This design was run with modified .lib files in place of the original ASAP7 PDK's. Gate delays, capacitances and power were changed (see the excerpt below), so these are not the results of the original ASAP7. The PDK's .lef, .gds and wire RC files are unchanged.

==> config.mk <==
export PLATFORM = asap7
export DESIGN_NAME = pipe_skid_reg
export DESIGN_NICKNAME = d
export VERILOG_FILES = /design/src/rtl/pipe_pkg.sv /design/src/rtl/flopenr.sv /design/src/rtl/pipe_skid_reg.sv
export SDC_FILE = /design/constraint.sdc
export NUM_CORES = 1
export LEC_CHECK = 0
export ABC_AREA = 1
export BUFFER_PORTS_ARGS = -buffer_cell BUFx2_ASAP7_75t_R
export CELL_PAD_IN_SITES_DETAIL_PLACEMENT = 0
export CELL_PAD_IN_SITES_GLOBAL_PLACEMENT = 1
export CORE_ASPECT_RATIO = 0.8
export CORE_MARGIN = 2.5
export CORE_UTILIZATION = 45
export CORNER = TC
export DETAILED_ROUTE_END_ITERATION = 16
export PLACE_DENSITY = 0.84
export SLEW_MARGIN = 10
export SYNTH_ARGS = -nofsm -noshare
export SYNTH_HDL_FRONTEND = slang
export SYNTH_HIERARCHICAL = 1
export SYNTH_MINIMUM_KEEP_SIZE = 0
export SYNTH_SLANG_ARGS = --single-unit
export TC_NLDM_LIB_FILES = /design/modified/asap7sc7p5t_AO_RVT_TT_nldm_211120.lib /design/modified/asap7sc7p5t_INVBUF_RVT_TT_nldm_220122.lib /design/modified/asap7sc7p5t_OA_RVT_TT_nldm_211120.lib /design/modified/asap7sc7p5t_SIMPLE_RVT_TT_nldm_211120.lib /design/modified/asap7sc7p5t_SEQ_RVT_TT_nldm_220123.lib
==> constraint.sdc <==
# times in ps, capacitances in fF
create_clock -name clk -period 260 [get_ports clk]
set_input_delay 13 -clock clk [delete_from_list [all_inputs] [get_ports clk]]
set_output_delay 13 -clock clk [all_outputs]
set_load 3 [all_outputs]
==> src/rtl/pipe_pkg.sv <==
// Shared constants and state type for the pipe_skid_reg skid buffer.
package pipe_pkg;

    localparam int unsigned DefaultWidth = 64;

    typedef enum logic [1:0] {
        EMPTY = 2'd0,
        ONE   = 2'd1,
        FULL  = 2'd2
    } state_e;

endpackage

==> src/rtl/flopenr.sv <==
// N-bit enabled register with synchronous active-low clear to zero.
module flopenr
    import pipe_pkg::*;
#(
    parameter int unsigned N = DefaultWidth
) (
    input  logic         clk,
    input  logic         reset,
    input  logic         en_i,
    input  logic [N-1:0] d_i,
    output logic [N-1:0] q_o
);

    logic [N-1:0] data_d;
    logic [N-1:0] data_q;

    always_comb begin
        data_d = data_q;
        if (en_i) begin
            data_d = d_i;
        end
    end

    always_ff @(posedge clk) begin
        if (!reset) begin
            data_q <= '0;
        end else begin
            data_q <= data_d;
        end
    end

    assign q_o = data_q;

endmodule

==> src/rtl/pipe_skid_reg.sv <==
// Two-entry skid buffer: fully registered valid/ready stage with 1 word/cycle throughput.
// Define PIPE_SKID_FLUSH_EN to add a synchronous active-high flush input.
module pipe_skid_reg
    import pipe_pkg::*;
#(
    parameter int unsigned N = DefaultWidth
) (
    input  logic         clk,
    input  logic         reset,
`ifdef PIPE_SKID_FLUSH_EN
    input  logic         flush,
`endif
    input  logic         in_valid,
    input  logic [N-1:0] in_data,
    output logic         in_ready,
    output logic         out_valid,
    output logic [N-1:0] out_data,
    input  logic         out_ready
);

    state_e       state_d;
    state_e       state_q;
    logic         main_en;
    logic [N-1:0] main_d;
    logic [N-1:0] main_q;
    logic         skid_en;
    logic [N-1:0] skid_q;
    logic         in_xfer;
    logic         out_xfer;

    assign in_ready  = (state_q != FULL);
    assign out_valid = (state_q != EMPTY);
    assign out_data  = main_q;

    assign in_xfer  = in_valid && in_ready;
    assign out_xfer = out_valid && out_ready;

    always_comb begin
        state_d = state_q;
        main_en = 1'b0;
        main_d  = in_data;
        skid_en = 1'b0;
        unique case (state_q)
            EMPTY: begin
                if (in_xfer) begin
                    state_d = ONE;
                    main_en = 1'b1;
                end
            end
            ONE: begin
                if (in_xfer && out_xfer) begin
                    main_en = 1'b1;
                end else if (in_xfer) begin
                    state_d = FULL;
                    skid_en = 1'b1;
                end else if (out_xfer) begin
                    state_d = EMPTY;
                end
            end
            FULL: begin
                // Skid word moves up; in_ready is low so nothing new enters.
                if (out_xfer) begin
                    state_d = ONE;
                    main_en = 1'b1;
                    main_d  = skid_q;
                end
            end
            default: state_d = EMPTY;
        endcase
`ifdef PIPE_SKID_FLUSH_EN
        // Drop everything but leave the data registers untouched.
        if (flush) begin
            state_d = EMPTY;
            main_en = 1'b0;
            skid_en = 1'b0;
        end
`endif
    end

    always_ff @(posedge clk) begin
        if (!reset) begin
            state_q <= EMPTY;
        end else begin
            state_q <= state_d;
        end
    end

    flopenr #(
        .N(N)
    ) u_main (
        .clk  (clk),
        .reset(reset),
        .en_i (main_en),
        .d_i  (main_d),
        .q_o  (main_q)
    );

    flopenr #(
        .N(N)
    ) u_skid (
        .clk  (clk),
        .reset(reset),
        .en_i (skid_en),
        .d_i  (in_data),
        .q_o  (skid_q)
    );

endmodule
==> asap7_excerpts/config.mk <==
# Some lines of asap7/config.mk
# The design's config.mk overrides what is set with ?=.
export DONT_USE_CELLS          = *x1p*_ASAP7* *xp*_ASAP7*
export DONT_USE_CELLS          += SDF* ICG*
export IO_PLACER_H             ?= M4
export IO_PLACER_V             ?= M5
export PLACE_DENSITY ?= 0.60
export MIN_ROUTING_LAYER       ?= M2
export MIN_CLK_ROUTING_LAYER   ?= M4
export MAX_ROUTING_LAYER       ?= M7
==> asap7_excerpts/tech.lef <==
# Some lines of asap7/lef/asap7_tech_1x_201209.lef
LAYER M2
  TYPE ROUTING ;
  DIRECTION HORIZONTAL ;
  WIDTH 0.018 ;
  PITCH 0.045 0.036 ;
END M2
LAYER M3
  TYPE ROUTING ;
  DIRECTION VERTICAL ;
  PITCH 0.036 ;
  WIDTH 0.018 ;
END M3
LAYER M4
  TYPE ROUTING ;
  DIRECTION HORIZONTAL ;
  PITCH 0.048 ;
  WIDTH 0.024 ;
END M4
LAYER M5
  TYPE ROUTING ;
  DIRECTION VERTICAL ;
  PITCH 0.048 ;
  WIDTH 0.024 ;
END M5
LAYER M6
  TYPE ROUTING ;
  DIRECTION HORIZONTAL ;
  PITCH 0.064 ;
  WIDTH 0.032 ;
END M6
LAYER M7
  TYPE ROUTING ;
  DIRECTION VERTICAL ;
  PITCH 0.064 ;
  WIDTH 0.032 ;
  TYPE ROUTING ;
  DIRECTION VERTICAL ;
END M7
# Some lines of asap7/lef/asap7sc7p5t_28_R_1x_220121a.lef
SITE asap7sc7p5t
  CLASS CORE ;
  SIZE 0.054 BY 0.270 ;
END asap7sc7p5t
==> asap7_excerpts/setRC.tcl <==
# Some lines of asap7/setRC.tcl
# Resistance in kohm and capacitance in fF, per um of wire. Final timing uses extracted values instead.
set_layer_rc -layer M2 -resistance 4.62311E-02 -capacitance 1.84542E-01
set_layer_rc -layer M3 -resistance 3.63251E-02 -capacitance 1.53955E-01
set_layer_rc -layer M4 -resistance 2.03083E-02 -capacitance 1.89434E-01
set_layer_rc -layer M5 -resistance 1.93005E-02 -capacitance 1.71593E-01
set_layer_rc -layer M6 -resistance 1.18619E-02 -capacitance 1.76146E-01
set_layer_rc -layer M7 -resistance 1.25311E-02 -capacitance 1.47030E-01
set_wire_rc -signal -resistance 3.23151E-02 -capacitance 1.73323E-01
set_wire_rc -clock -resistance 5.13971E-02 -capacitance 1.44549E-01
==> asap7_excerpts/modified/cells.lib <==
/* Modified .lib (not the original ASAP7 values) */
/* An excerpt, not the whole library; the values are the modified ones that the flow read. It holds,
   for a selection of cell families, the type with the most total area after synthesis of the first
   run. It also covers part of the worst setup path after layout of the first run. Delay tables are
   given for some arcs of that path, cut to the rows and columns near its slews and loads. The other
   tables are samples, cut to their first index points. Units and nominal conditions, the same in
   each file, are given once. Other cells, attributes and tables are omitted. */
/* /design/modified/asap7sc7p5t_AO_RVT_TT_nldm_211120.lib (modified) */
library (asap7sc7p5t_AO_RVT_TT_nldm_211120) {
  delay_model : table_lookup;
  capacitive_load_unit (1,ff);
  leakage_power_unit : "1pW";
  time_unit : "1ps";
  voltage_unit : "1V";
  input_threshold_pct_fall : 50;
  input_threshold_pct_rise : 50;
  nom_voltage : 0.7;
  output_threshold_pct_fall : 50;
  output_threshold_pct_rise : 50;
  slew_lower_threshold_pct_fall : 10;
  slew_lower_threshold_pct_rise : 10;
  slew_upper_threshold_pct_fall : 90;
  slew_upper_threshold_pct_rise : 90;
  lu_table_template (delay_template_7x7_x1) {
    variable_1 : input_net_transition;
    variable_2 : total_output_net_capacitance;
  }
  power_lut_template (power_template_7x7_x1) {
    variable_1 : input_transition_time;
    variable_2 : total_output_net_capacitance;
  }
  cell (AOI21x1_ASAP7_75t_R) {
    area : 0.11664;
    leakage_power () {
      value : 168.855;
    }
    pin (Y) {
      direction : output;
      function : "(!A1 * !B) + (!A2 * !B)";
      max_capacitance : 23.04;
      timing () {
        related_pin : "A1";
        timing_sense : negative_unate;
        timing_type : combinational;
        cell_rise (delay_template_7x7_x1) {
          index_1 ("5, 10, 20");
          index_2 ("0.36, 0.72");
          values ( \
            "6.74367, 8.00482", \
            "7.77303, 9.02221", \
            "9.30889, 10.8127" \
          );
        }
      }
      internal_power () {
        related_pin : "B";
        when : "(!A1 * !A2)";
        rise_power (power_template_7x7_x1) {
          index_1 ("5, 10, 20");
          index_2 ("0.36, 0.72, 1.44");
          values ( \
            "0.207999, 0.211235, 0.215184", \
            "0.203288, 0.207313, 0.210955", \
            "0.203073, 0.203023, 0.204287" \
          );
        }
      }
    }
    pin (A1) {
      direction : input;
      capacitance : 0.956767;
      rise_capacitance : 0.944994;
      fall_capacitance : 0.956767;
    }
    pin (A2) {
      direction : input;
      capacitance : 0.828429;
      rise_capacitance : 0.828429;
      fall_capacitance : 0.82772;
    }
    pin (B) {
      direction : input;
      capacitance : 0.975558;
      rise_capacitance : 0.975558;
      fall_capacitance : 0.973864;
    }
  }
}
/* /design/modified/asap7sc7p5t_INVBUF_RVT_TT_nldm_220122.lib (modified) */
library (asap7sc7p5t_INVBUF_RVT_TT_nldm_211120) {
  lu_table_template (delay_template_7x7_x1) {
    variable_1 : input_net_transition;
    variable_2 : total_output_net_capacitance;
  }
  cell (BUFx12f_ASAP7_75t_R) {
    area : 0.26244;
    leakage_power () {
      value : 793.989;
    }
    pin (Y) {
      direction : output;
      function : "A";
      max_capacitance : 368.64;
    }
    pin (A) {
      direction : input;
      capacitance : 2.22574;
      rise_capacitance : 2.22574;
      fall_capacitance : 2.22434;
    }
  }
  cell (BUFx2_ASAP7_75t_R) {
    area : 0.0729;
    pin (Y) {
      direction : output;
      function : "A";
      max_capacitance : 92.16;
      timing () {
        related_pin : "A";
        timing_sense : positive_unate;
        timing_type : combinational;
        cell_rise (delay_template_7x7_x1) {
          index_1 ("40, 80");
          index_2 ("1.44, 2.88, 5.76");
          values ( \
            "22.9322, 25.7632, 30.812", \
            "29.0297, 31.945, 37.0305" \
          );
        }
      }
    }
    pin (A) {
      direction : input;
      capacitance : 0.507565;
      rise_capacitance : 0.507565;
      fall_capacitance : 0.507518;
    }
  }
  cell (BUFx3_ASAP7_75t_R) {
    area : 0.08748;
    pin (Y) {
      direction : output;
      function : "A";
      max_capacitance : 92.16;
      timing () {
        related_pin : "A";
        timing_sense : positive_unate;
        timing_type : combinational;
        cell_fall (delay_template_7x7_x1) {
          index_1 ("20, 40, 80");
          index_2 ("5.76, 11.52");
          values ( \
            "23.2174, 28.6152", \
            "28.5669, 34.1257", \
            "36.0163, 41.7653" \
          );
        }
      }
    }
    pin (A) {
      direction : input;
      capacitance : 0.59811;
      rise_capacitance : 0.59811;
      fall_capacitance : 0.598088;
    }
  }
  cell (BUFx4f_ASAP7_75t_R) {
    area : 0.11664;
    pin (Y) {
      direction : output;
      function : "A";
      max_capacitance : 184.32;
      timing () {
        related_pin : "A";
        timing_sense : positive_unate;
        timing_type : combinational;
        cell_rise (delay_template_7x7_x1) {
          index_1 ("20, 40");
          index_2 ("23.04, 46.08");
          values ( \
            "35.1102, 54.2064", \
            "39.6122, 58.6124" \
          );
        }
      }
    }
    pin (A) {
      direction : input;
      capacitance : 0.95398;
      rise_capacitance : 0.95398;
      fall_capacitance : 0.953562;
    }
  }
  cell (INVx1_ASAP7_75t_R) {
    area : 0.04374;
    leakage_power () {
      value : 45.5313;
    }
    pin (Y) {
      direction : output;
      function : "!A";
      max_capacitance : 46.08;
      timing () {
        related_pin : "A";
        timing_sense : negative_unate;
        timing_type : combinational;
        cell_rise (delay_template_7x7_x1) {
          index_1 ("5, 10, 20");
          index_2 ("0.72, 1.44, 2.88");
          values ( \
            "7.80508, 11.1206, 17.6003", \
            "9.83028, 13.126, 19.5636", \
            "13.1003, 17.2535, 23.916" \
          );
        }
      }
    }
    pin (A) {
      direction : input;
      capacitance : 0.52074;
      rise_capacitance : 0.52074;
      fall_capacitance : 0.520503;
    }
  }
}
/* /design/modified/asap7sc7p5t_OA_RVT_TT_nldm_211120.lib (modified) */
library (asap7sc7p5t_OA_RVT_TT_nldm_211120) {
  lu_table_template (delay_template_7x7_x1) {
    variable_1 : input_net_transition;
    variable_2 : total_output_net_capacitance;
  }
  power_lut_template (power_template_7x7_x1) {
    variable_1 : input_transition_time;
    variable_2 : total_output_net_capacitance;
  }
  cell (OAI21x1_ASAP7_75t_R) {
    area : 0.11664;
    leakage_power () {
      value : 105.064;
    }
    pin (Y) {
      direction : output;
      function : "(!A1 * !A2) + (!B)";
      max_capacitance : 46.08;
      timing () {
        related_pin : "A1";
        timing_sense : negative_unate;
        timing_type : combinational;
        cell_rise (delay_template_7x7_x1) {
          index_1 ("5, 10, 20");
          index_2 ("0.72, 1.44");
          values ( \
            "7.23212, 9.22698", \
            "8.29402, 10.3089", \
            "10.4966, 12.6161" \
          );
        }
      }
      internal_power () {
        related_pin : "B";
        when : "(!A1 * A2)";
        rise_power (power_template_7x7_x1) {
          index_1 ("5, 10, 20");
          index_2 ("0.72, 1.44");
          values ( \
            "0.261812, 0.264624", \
            "0.254186, 0.259279", \
            "0.250872, 0.252361" \
          );
        }
      }
    }
    pin (A1) {
      direction : input;
      capacitance : 0.878796;
      rise_capacitance : 0.878796;
      fall_capacitance : 0.86667;
    }
    pin (A2) {
      direction : input;
      capacitance : 0.752473;
      rise_capacitance : 0.752473;
      fall_capacitance : 0.752413;
    }
    pin (B) {
      direction : input;
      capacitance : 0.988045;
      rise_capacitance : 0.986355;
      fall_capacitance : 0.988045;
    }
  }
}
/* /design/modified/asap7sc7p5t_SIMPLE_RVT_TT_nldm_211120.lib (modified) */
library (asap7sc7p5t_SIMPLE_RVT_TT_nldm_211120) {
  lu_table_template (delay_template_7x7_x1) {
    variable_1 : input_net_transition;
    variable_2 : total_output_net_capacitance;
  }
  cell (AND2x2_ASAP7_75t_R) {
    area : 0.08748;
    leakage_power () {
      value : 146.79;
    }
    pin (Y) {
      direction : output;
      function : "(A * B)";
      max_capacitance : 92.16;
      timing () {
        related_pin : "A";
        timing_sense : positive_unate;
        timing_type : combinational;
        cell_rise (delay_template_7x7_x1) {
          index_1 ("5, 10, 20");
          index_2 ("1.44, 2.88");
          values ( \
            "15.8935, 18.8242", \
            "16.8842, 19.8061", \
            "18.7724, 21.6893" \
          );
        }
      }
    }
    pin (A) {
      direction : input;
      capacitance : 0.425327;
      rise_capacitance : 0.425327;
      fall_capacitance : 0.413691;
    }
    pin (B) {
      direction : input;
      capacitance : 0.463163;
      rise_capacitance : 0.462902;
      fall_capacitance : 0.463163;
    }
  }
  cell (NAND2x2_ASAP7_75t_R) {
    area : 0.1458;
    pin (Y) {
      direction : output;
      function : "(!A) + (!B)";
      max_capacitance : 92.16;
      timing () {
        related_pin : "A";
        timing_sense : negative_unate;
        timing_type : combinational;
        cell_rise (delay_template_7x7_x1) {
          index_1 ("10, 20, 40");
          index_2 ("1.44, 2.88");
          values ( \
            "13.3217, 16.6458", \
            "17.3672, 20.7459", \
            "23.5213, 28.0646" \
          );
        }
      }
    }
    pin (A) {
      direction : input;
      capacitance : 1.51842;
      rise_capacitance : 1.51842;
      fall_capacitance : 1.45956;
    }
    pin (B) {
      direction : input;
      capacitance : 1.61122;
      rise_capacitance : 1.61013;
      fall_capacitance : 1.61122;
    }
  }
  cell (NAND3x2_ASAP7_75t_R) {
    area : 0.2916;
    leakage_power () {
      value : 219.933;
    }
    pin (Y) {
      direction : output;
      function : "(!A) + (!B) + (!C)";
      max_capacitance : 92.16;
    }
    pin (A) {
      direction : input;
      capacitance : 2.08863;
      rise_capacitance : 2.08216;
      fall_capacitance : 2.08863;
    }
    pin (B) {
      direction : input;
      capacitance : 2.04165;
      rise_capacitance : 2.04165;
      fall_capacitance : 1.96122;
    }
    pin (C) {
      direction : input;
      capacitance : 1.88389;
      rise_capacitance : 1.88389;
      fall_capacitance : 1.7915;
    }
  }
  cell (NOR2x1_ASAP7_75t_R) {
    area : 0.08748;
    leakage_power () {
      value : 74.6771;
    }
    pin (Y) {
      direction : output;
      function : "(!A * !B)";
      max_capacitance : 46.08;
      timing () {
        related_pin : "A";
        timing_sense : negative_unate;
        timing_type : combinational;
        cell_rise (delay_template_7x7_x1) {
          index_1 ("5, 10, 20");
          index_2 ("0.72, 1.44");
          values ( \
            "10.9205, 14.2217", \
            "12.6897, 16.017", \
            "15.4987, 19.2011" \
          );
        }
      }
    }
    pin (A) {
      direction : input;
      capacitance : 1.01137;
      rise_capacitance : 0.97338;
      fall_capacitance : 1.01137;
    }
    pin (B) {
      direction : input;
      capacitance : 1.02735;
      rise_capacitance : 1.02735;
      fall_capacitance : 1.02486;
    }
  }
}
/* /design/modified/asap7sc7p5t_SEQ_RVT_TT_nldm_220123.lib (modified) */
library (asap7sc7p5t_SEQ_RVT_TT_nldm_220123) {
  lu_table_template (delay_template_7x7) {
    variable_1 : input_net_transition;
    variable_2 : total_output_net_capacitance;
  }
  power_lut_template (passive_power_template_7x1) {
    variable_1 : input_transition_time;
  }
  cell (DFFHQNx1_ASAP7_75t_R) {
    area : 0.2916;
    leakage_power () {
      value : 225.142;
    }
    pin (QN) {
      direction : output;
      function : "IQN";
      max_capacitance : 46.08;
      timing () {
        related_pin : "CLK";
        timing_sense : non_unate;
        timing_type : rising_edge;
        cell_fall (delay_template_7x7) {
          index_1 ("10, 20");
          index_2 ("0.72, 1.44, 2.88");
          values ( \
            "47.1353, 52.3665, 60.6831", \
            "50.4067, 55.6394, 63.9543" \
          );
        }
      }
    }
    pin (CLK) {
      direction : input;
      capacitance : 0.422515;
      rise_capacitance : 0.422276;
      fall_capacitance : 0.422515;
      internal_power () {
        when : "(!D * !QN)";
        fall_power (passive_power_template_7x1) {
          index_1 ("5, 10");
          values ( \
            "0.338564, 0.336539" \
          );
        }
      }
    }
    pin (D) {
      direction : input;
      capacitance : 0.497352;
      rise_capacitance : 0.497352;
      fall_capacitance : 0.494578;
    }
    ff (IQN,IQNN) {
      clocked_on : "CLK";
      next_state : "!D";
    }
  }
}
(results with the modified .lib)
The excerpt's cells in the synthesized netlist of the first run
{ "synth_cells_by_type": {"columns": ["cell", "count", "area_um2"], "rows": [
  ["DFFHQNx1", 130, 37.908],
  ["OAI21x1", 259, 30.210],
  ["AOI21x1", 130, 15.163],
  ["INVx1", 324, 14.172],
  ["BUFx12f", 22, 5.774],
  ["BUFx4f", 10, 1.166],
  ["BUFx3", 4, 0.350],
  ["NAND3x2", 1, 0.292],
  ["BUFx2", 2, 0.146],
  ["NAND2x2", 1, 0.146],
  ["AND2x2", 1, 0.087],
  ["NOR2x1", 1, 0.087],
  ["other types (7)", 32, 4.491],
  ["total", 917, 109.992]
]} }

Worst setup path after layout of the first run, arc by arc
With extracted wires. A load is pins plus wire; the timer also models wire resistance, so a delay can differ from the table's value at that load.
{ "layout_path_start": {"path_kind": "flip-flop to output port", "launch_clock_arrival_ps": 65.7} }
{ "layout_arcs": {"columns": ["cell", "pins", "edge_in_out", "input_wire_delay_ps", "in_slew_ps", "load_fF", "arc_delay_ps"], "rows": [
  ["DFFHQNx1", "CLK -> QN", "rise -> fall", 0.0, 11.9, 1.71, 54.5],
  ["BUFx3", "A -> Y", "fall -> fall", 0.1, 27.1, 7.59, 26.6],
  ["NAND2x2", "A -> Y", "fall -> rise", 0.3, 18.9, 2.30, 18.9],
  ["BUFx4f", "A -> Y", "rise -> rise", 0.1, 20.4, 23.43, 28.9],
  ["BUFx2", "A -> Y", "rise -> rise", 4.0, 53.2, 3.38, 28.5]
]} }
{ "layout_path_end": {"arrival_time_ps": 228.0, "required_ps": 247.0, "path_slack_ps": 19.0} }

(results with the modified .lib)
==> flow_metrics.py, run 1 <==
metrics = {
    "setup_path": {
        "slowest_stage": "DFFHQNx1",
        "cp_top_family": "buffers and inverters",
        "r2r-end": "u_skid/q_o[32]",
        "r2r_cells": 7,
        "crit_buf_inv": 3,
        "startpoint_type": "flop",
        "cp.required_ps": 247,
        "crit_chain": "BUFx3 -> NAND2x2 -> BUFx4f -> BUFx2",
        "end_kind": "output port",
        "critPathKind": "reg2out",
        "r2r_start": "state_q[1]",
        "cp.arrival_ps": 228,
        "r2r_slack_ps": 29,
        "crit_path_max_fanout": 24,
        "max_stage_delay_ps": 54,
    },
    "finish": {
        "antennaDiodeCount": 0,
        "layout_commonest_cell": "BUFx2",
        "fill_cells": 1274,
        "area_growth_pct": 30.45,
        "postLayoutCellArea_um2": 143.5,
        "drive_above_1_share_pct": 37.12,
        "final_cell_mix": "424 x BUFx2, 323 x INVx1, 259 x OAI21x1",
        "final_util_pct": 59.93,
        "final_nets": 1402,
    },
    "drt": {
        "wl_m2_um": 931,
        "wl_per_cell_um": 1.569,
        "drc": 0,
        "dr_wl_m4_um": 165,
        "highest_layer": "M5",
        "wl_mm": 2.274,
        "drt_first_iter_violations": 116,
        "drtAntennaViolNets": 0,
        "viasPerCell": 5.692,
        "first_pass_iters": 3,
        "wl_m3_mm": 1.084,
        "dr_total_vias": 8247,
    },
    "clock_tree": {
        "post-cts-setup-buffers": 0,
        "cts.clk_slew.worst_paths_ps": 12,
        "cts_sinks": 130,
        "clk_latency_ps": 66,
        "h-tree-depth": 4,
        "ctsRootBufferMaster": "BUFx4",
        "cts_tree": "built",
        "numCtsBuffers": 17,
        "clockBufferDepth": 2,
    },
    "worst_hold_path": {
        "hold-path-cell-count": 7,
        "hold_path_end": "u_main/q_o[0]",
        "min_from": "in_data[0]",
        "hold_path.class": "in2reg",
    },
    "floorplanning": {
        "rows": 51,
        "ioPinCount": 134,
        "coreArea_um2": 239.4,
        "die-area_um2": 426.7,
        "start_util_pct": 45.94,
        "die_w_um": 22.48,
        "die_h_um": 18.98,
    },
    "timing": {
        "worstMarginPinSlew_ps": 133.3,
        "rsz0062_at_grt": "no",
        "hold_viol": 0,
        "finalCriticalPeriod_ps": 241.0,
        "setup_tns_ps": 0,
        "finalSetupViolCount": 0,
        "period_share_pct": 92.68,
        "slew_viol_final": 0,
        "fmax_ghz": 4.150,
        "relSlewSlack_pct": 58.35,
        "fin_worst_skew_ps": 3.785,
        "timing.final.ws_setup_ps": 19.03,
    },
    "logic_synthesis": {
        "synth.distinct_cells": 19,
        "syn-num-nets": 985,
        "syn-cell-area_um2": 110.0,
        "yosys_register_bits": 130,
        "yosysSeqAreaShare_pct": 34.46,
        "synth_warnings": 34,
        "syn_inst": 917,
        "avgSynthCellArea_um2": 0.1199,
    },
    "global_route": {
        "grt_pass1_vias": 7860,
        "grt_max_degree": 42,
        "grt_pass1_wl_mm": 3.683,
        "grt.total_usage_pct": 6.463,
        "grt-ovfl-total": 0,
    },
    "place": {
        "gp_congestion": 0.5158,
        "dp_slack_ps": 42.35,
        "port_buffers": 133,
        "hpwl_mm": 1.583,
        "place_area_um2": 115.6,
    },
    "power": {
        "p_leak_nw": 116.3,
        "vdd_drop_max_uv": 4146,
        "power.density_nw_per_um2": 8687,
    },
    "status": {
        "status": "completed",
    },
    "run": {
        "maxCapViolations": 0,
    },
}
==> area by class of cell <==
cell class	instances	area [µm²]	area share (%)
Sequential cell	130	37.91	26.42
Timing Repair Buffer	462	35.11	24.47
Clock inverter	6	0.8894	0.6199
Inverter	326	14.39	10.03
Tap cell	102	2.974	2.073
Multi-Input combinational cell	397	46.47	32.38
Clock buffer	26	5.745	4.004
==> routing by layer <==
layer  global-route usage (%)  up-vias
M2                      14.27     4283
M3                      12.66      277
M1                          -     3599
M7                          0        -
M4                      2.579       88
M5                      1.944        0
M6                          0        0
==> registers in the layout, summed over array words and instances (netlist names) <==
signal      cells
state_q         2
u_skid/q_o     64
u_main/q_o     64
==> what timing repair did <==
action,CTS,global route
hold endpoints to repair,130,65
endpoints found under the setup margin,0,1
hold buffers,232,59
resized for setup,0,1
==> power by group <==
part	internal [mW]	switching [mW]
Clock	0.292	0.256
Combinational	0.108	0.198
Sequential	0.382	0.00908
==> synth_stat cells, drive strengths merged <==
library cell,count,area (µm²)
NAND3,2,0.4520
INV,326,14.33
NOR2,1,0.08748
OAI21,259,30.21
AOI21,130,15.16
BUF,64,11.28
NAND2,3,0.3208
DFFHQN,130,37.91
AND2,1,0.08748
AOI22,1,0.1458
==> worst min-delay path: cells and delay by family <==
kind / cells / cell delay (ps)
AOI/OAI and AO/OA: 3 / 15
buffers and inverters: 4 / 50
==> metrics by stage <==
stage	total power, mW	instances	hold WS, ps
global route	1.295	1449	0.1093
CTS	1.247	1390	-16.97
finish	1.246	1449	0.7062
detailed placement	0.6591	1126	31.77
floorplan	0.6162	917	10.19
global placement	0.6566	1126	30.97
==> cell families after synthesis <==
| group | share of synthesized area (%) |
|---|---|
| flops | 34.46 |
| compound gates | 41.38 |
| buf+inv | 23.29 |
| simple gates | 0.8616 |
==> worst max path at each step <==
stage / startpoint / to / slack [ps] / cells past startpoint
final: state_q[0] / in_ready / 19 / 4
after global routing: state_q[0] / in_ready / 8 / 4
after CTS: state_q[1] / in_ready / 7 / 4
after detailed placement: state_q[1] / u_skid/q_o[25] / 42 / 6
after global placement: state_q[1] / u_skid/q_o[28] / 45 / 6
after floorplan: state_q[1] / u_main/q_o[13] / 41 / 7
Power figures use the tool's default switching activity.
==> inputs of run 2 (changes only) <==
Settings changed: REMOVE_ABC_BUFFERS set to 1.
(results with the modified .lib)
==> flow_metrics.py, run 2 (synthesis gave the netlist of run 1 again) <==
metrics = {
    "status": {
        "status": "completed",
    },
    "setup_path": {
        "crit_chain": "INVx5 -> NAND3x2 -> BUFx6f -> OAI21x1 -> INVx1 -> AOI21x1 -> BUFx2",
        "crit_buf_inv": 4,
        "max_stage_delay_ps": 75,
        "cp_top_family": "flip-flops",
        "slowest_stage": "DFFHQNx2",
        "startpoint_type": "flop",
        "cp.arrival_ps": 297,
        "crit_path_max_fanout": 64,
        "critPathKind": "reg2reg",
        "end_kind": "flop",
        "cp.required_ps": 313,
    },
    "floorplanning": {
        "ioPinCount": 134,
        "die-area_um2": 426.7,
        "die_h_um": 18.98,
        "start_util_pct": 45.94,
        "coreArea_um2": 239.4,
        "die_w_um": 22.48,
        "rows": 51,
    },
    "finish": {
        "final_nets": 1386,
        "antennaDiodeCount": 0,
        "fill_cells": 1279,
        "final_cell_mix": "412 x BUFx2, 323 x INVx1, 259 x OAI21x1",
        "drive_above_1_share_pct": 36.44,
        "layout_commonest_cell": "BUFx2",
        "area_growth_pct": 28.83,
    },
    "clock_tree": {
        "numCtsBuffers": 17,
        "clockBufferDepth": 2,
        "clk_latency_ps": 66,
        "cts.clk_slew.worst_paths_ps": 12,
        "cts_tree": "built",
        "ctsRootBufferMaster": "BUFx4",
        "h-tree-depth": 4,
        "cts_sinks": 130,
    },
    "drt": {
        "viasPerCell": 5.717,
        "drt_first_iter_violations": 76,
        "first_pass_iters": 4,
        "wl_per_cell_um": 1.569,
        "drc": 0,
        "dr_total_vias": 8192,
        "wl_mm": 2.249,
        "drtAntennaViolNets": 0,
    },
    "global_route": {
        "grt_pass1_wl_mm": 3.673,
        "grt_pass1_vias": 7762,
        "grt.total_usage_pct": 6.470,
        "grt_max_degree": 65,
        "grt-ovfl-total": 0,
    },
    "power": {
        "p_leak_nw": 114.1,
        "fin_total_pwr_mw": 1.205,
        "power.density_nw_per_um2": 8503,
        "vdd_drop_max_uv": 3579,
    },
    "timing": {
        "worstMarginPinSlew_ps": 167.3,
        "hold_viol": 0,
        "relSlewSlack_pct": 47.72,
        "period_share_pct": 93.52,
        "timing.final.ws_setup_ps": 16.85,
        "slew_viol_final": 0,
        "finalSetupViolCount": 0,
        "fmax_ghz": 4.113,
        "rsz0062_at_grt": "no",
        "fin_worst_skew_ps": 4.105,
        "finalCriticalPeriod_ps": 243.1,
    },
    "place": {
        "dp_slack_ps": 31.50,
        "port_buffers": 133,
        "hpwl_mm": 1.551,
        "gp_congestion": 0.5207,
    },
    "run": {
        "maxCapViolations": 0,
    },
    "worst_hold_path": {
        "hold_path.class": "in2reg",
    },
}
-- run 2: changes by cell type in the layout (fill, tap and decap cells not counted), moves of 2 or more --
| cell | previous run | this run |
|---|---|---|
| BUFx2 | 424 | 412 |
| BUFx8 | 1 | 3 |
| BUFx16f | 6 | 3 |
| BUFx10 | 17 | 19 |
| INVx6 | 4 | 2 |
| BUFx3 | 23 | 18 |
| INVx3 | 1 | 3 |
-- run 2: path summary, 6_finish.rpt --
kind | start | endpoint | slack [ps] | cells past startpoint
setup / recovery | state_q[1] | u_main/q_o[21] | 17 | 7
hold / removal | in_data[38] | u_main/q_o[38] | 2 | 7
setup reg to reg | state_q[1] | u_main/q_o[21] | 17 | 7
hold reg to reg | u_skid/q_o[48] | u_skid/q_o[48] | 59 | 3
-- run 2: metal layers --
| layer | track usage, % | routed length [µm] | vias to the layer above |
|---|---|---|---|
| M1 | - | - | 3566 |
| M2 | 14.12 | 922 | 4265 |
| M3 | 12.27 | 1039 | 284 |
| M4 | 3.457 | 204 | 77 |
| M5 | 1.767 | 82 | 0 |
| M6 | 0 | 0 | 0 |
| M7 | 0 | 0 | - |
-- run 2: power by group --
part	switching, mW	internal, mW	leakage (nW)
Clock	0.242	0.267	8.36
Combinational	0.198	0.106	77.1
Sequential	0.00912	0.383	28.6
Total	0.449	0.756	114
-- run 2: layout make-up --
cell class	count	area [µm²]	share of cell area (%)
Multi-Input combinational cell	397	46.47	32.79
Timing Repair Buffer	446	34.03	24.01
Tap cell	102	2.974	2.099
Sequential cell	130	37.92	26.76
Clock buffer	26	5.336	3.766
Clock inverter	6	0.5832	0.4116
Inverter	326	14.39	10.16
-- run 2: tightest hold or removal path, cell delays in order --
cell and delay [ps]:
BUFx2 13, BUFx2 14, BUFx2 15, OAI21x1 5
OAI21x1 4, INVx1 9, AOI21x1 7
-- run 2: stage by stage --
stage / utilization [%] / std cells / instance area (µm²) / hold slack, ps / TNS, ps
5_1_grt: 59.18 / 1433 / 141.7 / 0.3836 / 0
3_5_place_dp: 48.15 / 1121 / 115.3 / 31.60 / 0
4_1_cts: 57.75 / 1386 / 138.3 / -16.59 / 0
6_report: 59.18 / 1433 / 141.7 / 1.522 / 0
3_3_place_gp: 48.15 / 1121 / 115.3 / 31.95 / 0
2_1_floorplan: - / 853 / 98.71 / 10.19 / -52621
-- run 2: repair_timing --
action	in CTS	in global routing
endpoints found under the setup margin	1	0
hold buffers	232	47
endpoints found under the hold margin	130	52
setup buffers	1	0
gates resized for setup	2	0
==> inputs of run 3 (changes only) <==
Settings changed: CORE_UTILIZATION 45 to 41, PLACE_DENSITY 0.84 to 0.81.
Clock period 260 ps to 210 ps, I/O delays scaled along.
(results with the modified .lib)
==> flow_metrics.py, run 3 (synthesis gave the netlist of run 1 again) <==
metrics = {
    "worst_hold_path": {
        "hold_path.class": "in2reg",
        "hold-path-cell-count": 5,
        "min_from": "out_ready",
    },
    "floorplanning": {
        "start_util_pct": 42.11,
        "coreArea_um2": 261.2,
        "die_w_um": 23.31,
        "die-area_um2": 458.1,
        "ioPinCount": 134,
        "die_h_um": 19.65,
        "rows": 53,
    },
    "power": {
        "combPwrFrac_pct": 25.6,
        "vdd_drop_max_uv": 4163,
        "seqPwrFrac_pct": 32.4,
        "p_leak_nw": 118.0,
        "p_clk_share_pct": 42.0,
        "power.density_nw_per_um2": 10400,
        "p_sw_mw": 0.5724,
        "fin_total_pwr_mw": 1.498,
        "switching_share_pct": 38.21,
        "intPower_mw": 0.9255,
    },
    "timing": {
        "finalCriticalPeriod_ps": 203.1,
        "setup_tns_ps": 0,
        "timing.final.ws_setup_ps": 6.941,
        "worstMarginPinSlew_ps": 103.2,
        "fmax_ghz": 4.925,
        "whs_ps": 6.112,
        "period_share_pct": 96.69,
        "rsz0062_at_grt": "yes",
        "hold_viol": 0,
        "finalSetupViolCount": 0,
        "fin_worst_skew_ps": 4.592,
        "slew_viol_final": 0,
        "relSlewSlack_pct": 67.74,
    },
    "drt": {
        "first_pass_iters": 4,
        "viasPerCell": 5.707,
        "wl_per_cell_um": 1.607,
        "drc": 0,
        "drt_first_iter_violations": 88,
        "wl_m2_um": 976,
        "drtAntennaViolNets": 0,
        "dr_total_vias": 8292,
        "dr_wl_m4_um": 228,
        "wl_mm": 2.335,
        "wl_m3_mm": 1.045,
    },
    "finish": {
        "final_cell_mix": "408 x BUFx2, 322 x INVx1, 259 x OAI21x1",
        "fill_cells": 1434,
        "final_nets": 1402,
        "instances_no_fill": 1453,
        "antennaDiodeCount": 0,
        "area_growth_pct": 30.94,
        "layout_commonest_cell": "BUFx2",
        "drive_above_1_share_pct": 37.27,
    },
    "setup_path": {
        "r2r_slack_ps": 7,
        "startpoint_type": "flop",
        "cp.required_ps": 200,
        "cp.arrival_ps": 193,
        "end_kind": "output port",
        "startpoint": "state_q[0]",
        "critPathKind": "reg2out",
        "r2r_start": "state_q[0]",
        "crit_path_max_fanout": 6,
        "slowest_stage": "DFFHQNx1",
        "crit_top_cell": "BUFx6f",
        "r2r_cells": 8,
        "crit_chain": "BUFx6f -> NAND2x2 -> BUFx6f -> BUFx6f",
        "max_stage_delay_ps": 58,
    },
    "place": {
        "port_buffers": 133,
        "hpwl_mm": 1.645,
        "dpl.cell_count": 1135,
        "gp_congestion": 0.5141,
        "dp_slack_ps": 7.739,
    },
    "run": {
        "maxCapViolations": 0,
    },
    "clock_tree": {
        "ctsRootBufferMaster": "BUFx4",
        "cts.clk_slew.worst_paths_ps": 12,
        "h-tree-depth": 4,
        "clk_latency_ps": 68,
        "cts_tree": "built",
        "clockBufferDepth": 2,
        "cts_sinks": 130,
        "numCtsBuffers": 17,
    },
    "status": {
        "status": "completed",
    },
    "global_route": {
        "grt_pass1_wl_mm": 3.764,
        "grt_max_degree": 38,
        "grt_pass1_vias": 7837,
        "grt.total_usage_pct": 6.266,
        "grt-ovfl-total": 0,
    },
}
==> run 3: changes by cell type in the layout (fill, tap and decap cells not counted), moves of 2 or more <==
cell,delta
BUFx8,-2
BUFx2,-4
BUFx6f,+9
BUFx3,+11
BUFx10,-3
==> run 3: stage by stage <==
step | cell area, µm² | utilization, %
2_1_floorplan | 98.71 | -
3_3_place_gp | 116.6 | 44.63
3_5_place_dp | 116.6 | 44.63
4_1_cts | 140.0 | 53.62
5_1_grt | 144.0 | 55.14
6_report | 144.0 | 55.14
==> run 3: path summary, 6_finish.rpt <==
| path | to |
|---|---|
| min reg2reg | u_main/q_o[36] |
| max | in_ready |
| max reg2reg | u_main/q_o[51] |
| min | state_q[1] |
==> run 3: cell type report <==
type | instances | area [µm²] | share of cell area [%]
Inverter | 326 | 14.41 | 10.00
Clock inverter | 9 | 1.123 | 0.7795
Sequential cell | 130 | 37.91 | 26.32
Clock buffer | 23 | 4.899 | 3.402
Timing Repair Buffer | 462 | 36.07 | 25.05
Multi-Input combinational cell | 397 | 46.52 | 32.30
Tap cell | 106 | 3.091 | 2.146
==> run 3: metal layers <==
layer	vias up	global-route usage [%]	part of all wire (%)
M5	0	1.749	3.6
M1	3598	-	-
M4	79	3.308	9.8
M3	285	11.37	45
M2	4330	14.30	42
M6	0	0	0
M7	-	0	0
==> run 3: repair_timing <==
| action | CTS | global route |
|---|---|---|
| setup endpoints to repair | 1 | 28 |
| setup buffers | 3 | 7 |
| hold buffers | 235 | 41 |
| pin swaps | 1 | 2 |
| resized for setup | 1 | 9 |
| hold endpoints to repair | 130 | 63 |
==> run 3: power groups by stage <==
stage	Sequential, mW	Clock, mW	Combinational [mW]
floorplan	0.496	0	0.226
global placement	0.495	0	0.321
detailed placement	0.496	0	0.323
CTS	0.485	0.642	0.376
global route	0.486	0.666	0.414
finish	0.485	0.629	0.384
==> run 3: worst max-delay path: cells and delay by family (launching register included) <==
kind / cells / cell delay [ps]
buf+inv: 3 / 51
flops: 1 / 58
simple gates: 1 / 15
